--- src/rtl/vga_pkg.sv ---
// Shared VGA definitions: pattern mode encodings, colour-bar table and default 640x480 timing.
package vga_pkg;

    typedef enum logic [1:0] {
        MODE_PASS  = 2'd0,
        MODE_BARS  = 2'd1,
        MODE_CHECK = 2'd2,
        MODE_BLACK = 2'd3
    } mode_t;

    localparam int unsigned DEF_TOTAL_COLS  = 800;
    localparam int unsigned DEF_TOTAL_ROWS  = 525;
    localparam int unsigned DEF_ACTIVE_COLS = 640;
    localparam int unsigned DEF_ACTIVE_ROWS = 480;

    // {R,G,B} on/off flags: white, yellow, cyan, green, magenta, red, blue, black
    localparam logic [2:0] BAR_RGB [8] = '{
        3'b111, 3'b110, 3'b011, 3'b010, 3'b101, 3'b100, 3'b001, 3'b000
    };

    function automatic logic [2:0] bar_color(input logic [2:0] idx);
        return BAR_RGB[idx];
    endfunction

endpackage

--- src/rtl/vga_sync_to_count.sv ---
// Column/row position tracker: resyncs on each rising VSync and wraps over the full frame.
module vga_sync_to_count #(
    parameter int unsigned TOTAL_COLS = 800,
    parameter int unsigned TOTAL_ROWS = 525
) (
    input  logic                          i_Clk,
    input  logic                          i_Rst_L,
    input  logic                          i_VSync,
    output logic                          o_Frame_Start,
    output logic                          o_Synced,
    output logic [$clog2(TOTAL_COLS)-1:0] o_Col,
    output logic [$clog2(TOTAL_ROWS)-1:0] o_Row
);
    localparam int unsigned CW = $clog2(TOTAL_COLS);
    localparam int unsigned RW = $clog2(TOTAL_ROWS);
    localparam logic [CW-1:0] COL_LAST = CW'(TOTAL_COLS - 1);
    localparam logic [RW-1:0] ROW_LAST = RW'(TOTAL_ROWS - 1);

    logic vs_prev;
    logic primed;

    // vs_prev only reflects a real sample once primed, so a VSync held high
    // across reset is not mistaken for a frame start.
    always_comb begin
        o_Frame_Start = primed & ~vs_prev & i_VSync;
    end

    always_ff @(posedge i_Clk or negedge i_Rst_L) begin
        if (!i_Rst_L) begin
            vs_prev  <= 1'b0;
            primed   <= 1'b0;
            o_Synced <= 1'b0;
            o_Col    <= '0;
            o_Row    <= '0;
        end else begin
            vs_prev <= i_VSync;
            primed  <= 1'b1;
            if (o_Frame_Start) begin
                o_Col    <= '0;
                o_Row    <= '0;
                o_Synced <= 1'b1;
            end else if (o_Synced) begin
                if (o_Col == COL_LAST) begin
                    o_Col <= '0;
                    o_Row <= (o_Row == ROW_LAST) ? '0 : o_Row + 1'b1;
                end else begin
                    o_Col <= o_Col + 1'b1;
                end
            end
        end
    end

endmodule

--- src/rtl/vga_color_out.sv ---
// Two-stage VGA colour output: registers inputs and position, then selects the
// frame-latched pattern and blanks outside the active region.
module vga_color_out
    import vga_pkg::*;
#(
    parameter int unsigned COLOR_BITS  = 3,
    parameter int unsigned TOTAL_COLS  = DEF_TOTAL_COLS,
    parameter int unsigned TOTAL_ROWS  = DEF_TOTAL_ROWS,
    parameter int unsigned ACTIVE_COLS = DEF_ACTIVE_COLS,
    parameter int unsigned ACTIVE_ROWS = DEF_ACTIVE_ROWS,
    parameter int unsigned CHECK_LOG2  = 5
) (
    input  logic                          i_Clk,
    input  logic                          i_Rst_L,
    input  logic                          i_HSync,
    input  logic                          i_VSync,
    input  logic [COLOR_BITS-1:0]         i_Red,
    input  logic [COLOR_BITS-1:0]         i_Grn,
    input  logic [COLOR_BITS-1:0]         i_Blu,
    input  logic [1:0]                    i_Mode,
    output logic                          o_HSync,
    output logic                          o_VSync,
    output logic [COLOR_BITS-1:0]         o_Red,
    output logic [COLOR_BITS-1:0]         o_Grn,
    output logic [COLOR_BITS-1:0]         o_Blu,
    output logic [$clog2(TOTAL_COLS)-1:0] o_Col,
    output logic [$clog2(TOTAL_ROWS)-1:0] o_Row
);
    localparam int unsigned CW    = $clog2(TOTAL_COLS);
    localparam int unsigned RW    = $clog2(TOTAL_ROWS);
    localparam int unsigned BAR_W = ACTIVE_COLS / 8;

    if (COLOR_BITS < 1 || COLOR_BITS > 8 || ACTIVE_COLS % 8 != 0 ||
        ACTIVE_COLS > TOTAL_COLS || ACTIVE_ROWS > TOTAL_ROWS) begin : g_bad_geometry
        $error("vga_color_out: illegal colour depth or frame geometry");
    end

    logic                  hs1, vs1;
    logic [COLOR_BITS-1:0] red1, grn1, blu1;
    logic                  frame_start, synced;
    logic [CW-1:0]         col;
    logic [RW-1:0]         row;
    mode_t                 frame_mode;

    logic                  active;
    logic [2:0]            bar_idx;
    logic [2:0]            bar_rgb;
    logic                  check_on;
    logic [COLOR_BITS-1:0] sel_red, sel_grn, sel_blu;

    vga_sync_to_count #(
        .TOTAL_COLS(TOTAL_COLS),
        .TOTAL_ROWS(TOTAL_ROWS)
    ) u_count (
        .i_Clk         (i_Clk),
        .i_Rst_L       (i_Rst_L),
        .i_VSync       (i_VSync),
        .o_Frame_Start (frame_start),
        .o_Synced      (synced),
        .o_Col         (col),
        .o_Row         (row)
    );

    always_ff @(posedge i_Clk or negedge i_Rst_L) begin
        if (!i_Rst_L) begin
            hs1        <= 1'b0;
            vs1        <= 1'b0;
            red1       <= '0;
            grn1       <= '0;
            blu1       <= '0;
            frame_mode <= MODE_PASS;
        end else begin
            hs1  <= i_HSync;
            vs1  <= i_VSync;
            red1 <= i_Red;
            grn1 <= i_Grn;
            blu1 <= i_Blu;
            if (frame_start) begin
                frame_mode <= mode_t'(i_Mode);
            end
        end
    end

    // Colour stays black after reset until the counters have resynced to a frame start.
    always_comb begin
        active  = hs1 & vs1 & synced;
        bar_idx = '0;
        for (int unsigned k = 1; k < 8; k++) begin
            if (32'(col) >= k * BAR_W) begin
                bar_idx = 3'(k);
            end
        end
        bar_rgb  = bar_color(bar_idx);
        check_on = (|((col >> CHECK_LOG2) & CW'(1))) ^ (|((row >> CHECK_LOG2) & RW'(1)));

        sel_red = '0;
        sel_grn = '0;
        sel_blu = '0;
        case (frame_mode)
            MODE_PASS: begin
                sel_red = red1;
                sel_grn = grn1;
                sel_blu = blu1;
            end
            MODE_BARS: begin
                sel_red = {COLOR_BITS{bar_rgb[2]}};
                sel_grn = {COLOR_BITS{bar_rgb[1]}};
                sel_blu = {COLOR_BITS{bar_rgb[0]}};
            end
            MODE_CHECK: begin
                sel_red = {COLOR_BITS{check_on}};
                sel_grn = {COLOR_BITS{check_on}};
                sel_blu = {COLOR_BITS{check_on}};
            end
            default: begin
                sel_red = '0;
                sel_grn = '0;
                sel_blu = '0;
            end
        endcase

        if (!active) begin
            sel_red = '0;
            sel_grn = '0;
            sel_blu = '0;
        end
    end

    always_ff @(posedge i_Clk or negedge i_Rst_L) begin
        if (!i_Rst_L) begin
            o_HSync <= 1'b0;
            o_VSync <= 1'b0;
            o_Red   <= '0;
            o_Grn   <= '0;
            o_Blu   <= '0;
            o_Col   <= '0;
            o_Row   <= '0;
        end else begin
            o_HSync <= hs1;
            o_VSync <= vs1;
            o_Red   <= sel_red;
            o_Grn   <= sel_grn;
            o_Blu   <= sel_blu;
            o_Col   <= col;
            o_Row   <= row;
        end
    end

endmodule

--- config.mk ---
export PLATFORM = ihp-sg13g2
export DESIGN_NAME = vga_color_out
export DESIGN_NICKNAME = d
export VERILOG_FILES = /design/src/rtl/vga_pkg.sv /design/src/rtl/vga_sync_to_count.sv /design/src/rtl/vga_color_out.sv
export SDC_FILE = /design/constraint.sdc
export NUM_CORES = 1
export LEC_CHECK = 0
export BUFFER_PORTS_ARGS = -buffer_cell sg13g2_buf_2
export CORE_MARGIN = 20
export CORE_UTILIZATION = 40
export DETAILED_ROUTE_END_ITERATION = 6
export PLACE_DENSITY_LB_ADDON = 0.05
export SYNTH_ARGS = -nofsm -noshare
export SYNTH_HDL_FRONTEND = slang
export SYNTH_SLANG_ARGS = --single-unit
--- constraint.sdc ---
create_clock -name i_Clk -period 1.4 [get_ports i_Clk]
set_input_delay 0.28 -clock i_Clk [delete_from_list [all_inputs] [get_ports i_Clk]]
set_output_delay 0.28 -clock i_Clk [all_outputs]
set_load 0.03 [all_outputs]
Yosys cells after proc, flatten, opt, wreduce, memory -nomap -nowiden
Memories as Yosys holds them, arrays and structs flattened.
Cells that the tools add are included.
{"block": "word_totals", "word_cells": 65, "ff_bits": 66, "rom_bits": 24, "memories": 1, "out_inout_bits": 31, "inputBits": 15}
{"name": "(name not given)", "depth": 8, "width": 3, "rd": 1, "rd_ports_with_merged_regs": 0, "write_ports": 0, "line": "vga_pkg.sv:22", "text": "return BAR_RGB[idx];"}
{"block": "op_classes", "bitwise": 7, "addsub": 2, "eq_ne": 4, "mux": 22, "n_lt_le_gt_ge": 8, "n_reduce_logical": 4}
{"op": "$mux W10", "count": 7}
{"op": "$ge A10 B9 Y1 const B", "count": 3}
{"op": "$mux W3", "count": 9}
{"op": "$pmux W3 S3", "count": 3}
{"op": "$add A10 B1 Y10 const B", "count": 2}
{"op": "$eq A10 B10 Y1 const B", "count": 2}
{"op": "$ge A10 B8 Y1 const B", "count": 2}
{"op": "$ge A10 B10 Y1 const B", "count": 1}
{"op": "$ge A10 B7 Y1 const B", "count": 1}
{"op": "$and A1 B1 Y1", "count": 4}
{"op": "$ge A4 B4 Y1 const B", "count": 1}
{"op": "$mux W2", "count": 2}
{"op": "$not A3 Y4", "count": 1}
{"op": "$reduce_bool A2 Y1", "count": 2}
{"op": "$eq A2 B1 Y1 const B", "count": 1}
{"op": "$eq A2 B2 Y1 const B", "count": 1}
{"op": "$logic_not A2 Y1", "count": 1}
{"op": "$reduce_and A2 Y1", "count": 1}
{"op": "$mux W1", "count": 1}
{"op": "$not A1 Y1", "count": 1}
{"op": "$xor A1 B1 Y1", "count": 1}

Depth between registers and ports, before layout
{"block": "logic_depth", "depth_word": 14, "ltp_mapped": 7, "depth_no_buf": 5}

Modules after synthesis
From an unflattened synthesis, not the netlist that was laid out.
{"block": "hier_totals", "hier_cells": 250, "area_unflattened_um2": 5098.5}
{"module": "vga_color_out", "seq_area_each_um2": 2155.5, "area_each_um2": 2797.8, "n_inst": 1, "cells_per_inst": 108}
{"module": "vga_sync_to_count", "seq_area_each_um2": 1126.7, "area_each_um2": 2300.7, "n_inst": 1, "cells_per_inst": 142}

Worst setup path before layout
Ideal clock, no wire load.
{"block": "synth_path", "path_type": "flip-flop to flip-flop", "from": "register u_count.o_Synced", "to": "register u_count.o_Row[6]", "stages_incl_launch_ff": 8, "required_ns": 1.275, "setup_ns": 0.125, "setup_slack_ns": 0.271, "t_arrival_ns": 1.003, "cell_sequence": "dfrbpq_1 -> and3_2 -> and4_1 -> buf_4 -> a21oi_2 -> buf_4 -> o21ai_1 -> a21oi_1"}
{"block": "synth_between", "elab_chain_len": 2}
{"element": "from (decl)", "line": "vga_sync_to_count.sv:10", "text": "output logic o_Synced,"}
{"element": "from (signal assigned)", "line": "vga_sync_to_count.sv:32", "text": "o_Synced <= 1'b0;"}
{"element": "from (signal assigned)", "line": "vga_sync_to_count.sv:41", "text": "o_Synced <= 1'b1;"}
{"element": "$reduce_bool A2 Y1 (no line)"}
{"element": "$reduce_and A2 Y1 (no line)"}
{"element": "to (signal assigned)", "line": "vga_sync_to_count.sv:45", "text": "o_Row <= (o_Row == ROW_LAST) ? '0 : o_Row + 1'b1;"}
{"element": "to (decl)", "line": "vga_sync_to_count.sv:12", "text": "output logic [$clog2(TOTAL_ROWS)-1:0] o_Row"}
No other way between the ends.
A chain may end at the register's enable or synchronous reset.

Worst setup path in the final report
{"block": "layout_path", "from": "register u_count.o_Col[0]", "to": "register u_count.o_Row[2]"}
{"block": "layout_between", "elab_chain_len": 3}
{"element": "from (decl)", "line": "vga_sync_to_count.sv:11", "text": "output logic [$clog2(TOTAL_COLS)-1:0] o_Col,"}
{"element": "from (signal assigned)", "line": "vga_sync_to_count.sv:47", "text": "o_Col <= o_Col + 1'b1;"}
{"element": "$eq A10 B10 Y1", "line": "vga_sync_to_count.sv:43", "text": "if (o_Col == COL_LAST) begin"}
{"element": "$reduce_bool A2 Y1 (no line)"}
{"element": "$reduce_and A2 Y1 (no line)"}
No other way between the ends.

==> impl_metrics.toml <==
[outcome]
run_status = "finished, violations left"
violations = "fanout limit"

[sta]
timing_worst_slew_pin_value_ns = 0.224
final_count_of_negative_setup_slack_endpoints = 0
post_route_fraction_of_the_period_consumed_by_the_critical_path = 0.904
max_slew_margin = 0.911
timing.final.max_slew_violations = 0
skew_ns = 0.00819
grt_setup_unrepaired = "false"
achievable-frequency_mhz = 790
drv_fanout = 1
setup_tns_ns = 0
finalHoldViolations = 0
layout_min_cycle_time_ns = 1.27

[clocking]
cts_made_buffers = 17
cts.htree.levels = 4
clock_latency_ns = 0.33
cts_hold_buffers = 0
cts.clk_slew.worst_paths_ns = 0.03
cts_tree = "built"
root_buffer = "sg13g2_buf_4"
cts_resized = 0
clock_sink_count = 66
post-cts-setup-buffers = 0
ctsLongestPathBuffers = 2

[floorplanning]
floorplan_die_width_um = 150
tap-cell-count = 0
floorplan.die_area_um2 = 22500
floorplan.initialDensity = 0.417
ioPinCount = 46
die_height_um = 150
core.rowCount = 28
design.core.area_um2 = 11600

[global_route]
overflow = 0
grt_antenna_before_repair = 0
track_usage = 0.0524
number_of_global_route_vias_before_repair = 1889
wire_length_of_the_first_global_routing_pass_um = 12700
largest_net_degree_at_the_start_of_global_routing = 17

[routing]
drt-total-wl_um = 8150
ant_nets = 0
number_of_iterations_in_the_first_detailed_routing_pass = 4
vias_per_cell = 5.61
vias = 1785
detailroute.wirelength.metal4_um = 26
drt-wirelength-per-cell_um = 25.6
remaining_drc_errors = 0
wl_metal3_um = 3140
drt-metal2-wl_um = 4980
initialDrtViolationCount = 58

[setup_path]
required_ns = 1.60
start_kind = "flip-flop"
critPathArrivalTime_ns = 1.47
critical_path.max_fanout = 7
setup.worst_path.end_class = "flip-flop"
setup.worst_path.class = "reg2reg"
r2r_setup_slk_ns = 0.13

[yosys]
postSynth.topFlopCell = "sg13g2_dfrbpq_1"
ys_seq_elements = 66
seq_area_frac_synth = 0.669
netlist.area_leader.share = 0.669
most_frequent_cells_after_synthesis = "sg13g2_dfrbpq_1, sg13g2_a21oi_1, sg13g2_nand2_1"
synth.lib_cells_used.distinct = 33
netlist_area_um2 = 4830
most_area_consuming_cells_after_synthesis = "sg13g2_dfrbpq_1, sg13g2_a21oi_1, sg13g2_nand2_1"
top_count_cell_post_synth = "sg13g2_dfrbpq_1"
yosys.area.top_type = "sg13g2_dfrbpq_1"
syn-num-nets = 238
yosys_warnings = 1
synth_area_per_inst_um2 = 21.7
number_of_standard_cells_after_synthesis = 223

[placed_design]
dpl-instance-area_um2 = 5310
port-buffer-count = 45
half_perimeter_wire_length_after_detailed_placement_um = 6020
finalWeightedCongestion = 0.470
dp_cells = 287

[flow_run]
max_cap_violations = 0

[finish]
antenna-diode-count = 0
layout.cells.non_filler = 318
finalNetCount = 321
areaGrowthSynthToFinish_pct = 19.6
drive_gt1_frac = 0.223
final_cell_area_excluding_filler_cells_um2 = 5780
num-fill-cells = 667
utilization = 0.499

[pwr]
irDropWorstVdd_mv = 5.94
leakage_nw = 393
p_per_area_nw_per_um2 = 822

[worst_hold_path]
hold_path_class = "in2reg"
worst max-delay path, cell delays in order (launching register included):
cell,delay (ns)
sg13g2_dfrbpq_1,0.23
sg13g2_and3_2,0.19
sg13g2_and4_1,0.19
sg13g2_a21oi_2,0.13
sg13g2_buf_1,0.15
sg13g2_nand2b_1,0.14
sg13g2_o21ai_1,0.11
layout make-up:
type / instances / area (um2) / share of cell area
Timing Repair Buffer: 76 / 657 / 0.114
Tie cell: 1 / 7.26 / 0.00126
Multi-Input combinational cell: 138 / 1380 / 0.239
Sequential cell: 66 / 3230 / 0.559
Inverter: 6 / 32.7 / 0.00565
Clock buffer: 17 / 392 / 0.0678
Clock inverter: 14 / 76.2 / 0.0132
report_power, final:
| group | internal [mW] | total, mW | switching (mW) |
|---|---|---|---|
| clock network | 0.889 | 1.44 | 0.546 |
| registers | 2.80 | 2.90 | 0.101 |
| logic | 0.166 | 0.417 | 0.251 |
worst paths after layout:
path                                                   start                            to  depth (start not counted)
worst min-delay path                                i_Grn[1]             grn1[1]$_DFF_PN0_                          1
max in group asynchronous                            i_Rst_L  u_count.o_Col[4]$_DFFE_PN0P_                          3
worst min register to register                 hs1$_DFF_PN0_             o_HSync$_DFF_PN0_                          0
worst max register to register  u_count.o_Col[0]$_DFFE_PN0P_  u_count.o_Row[2]$_DFFE_PN0P_                          6
worst max-delay path            u_count.o_Col[0]$_DFFE_PN0P_  u_count.o_Row[2]$_DFFE_PN0P_                          6
min in group asynchronous                            i_Rst_L      u_count.primed$_DFF_PN0_                          1
cells by family after synthesis:
group                     Yosys count  share of synthesized area
xor gates and xnor gates           10                     0.0300
muxes                               2                    0.00751
DFF                                66                      0.669
buffers and inverters              18                     0.0436
other                               1                    0.00150
AOI/OAI and AO/OA                  39                     0.0766
and+or+nand+nor                    87                      0.172
layout by cell type, fill, tap and decap left out, drive strengths merged:
master and count:
buf 93, nand2b 7, nand3b 3, nand4 8, nor3 2, inv 20
o21ai 13, nor2b 3, and3 4, or4 3, a21o 2, nand3 9
mux2 2, xor2 5, dfrbpq 66, and2 2, nor2 15, tiehi 1
a21oi 22, nor4 3, a22oi 2, or3 3, and4 3, nand2 21
xnor2 5, or2 1
state kept, by name (all words and copies together), names as in the netlist, 10 cells and up:
name           count
u_count.o_Row     10
o_Col             10
o_Row             10
u_count.o_Col     10
routing by layer:
metal | track usage | part of all wire | vias up
Metal1 | - | - | 1005
Metal2 | 0.140 | 0.61 | 774
Metal3 | 0.0771 | 0.39 | 6
Metal4 | 0 | 0.0032 | 0
Metal5 | 0 | 0 | -
metrics by stage:
stage | worst slack [ns] | power (mW) | hold slack [ns]
final | 0.134 | 4.75 | 0.0406
after global routing | 0.00718 | 4.93 | 0.0124
after CTS | 0.127 | 4.79 | 0.0245
after detailed placement | 0.140 | 3.34 | 0.231
after global placement | 0.195 | 3.34 | 0.231
after floorplan | 0.271 | 3.15 | 0.193
(Power assumes the default switching activity.)
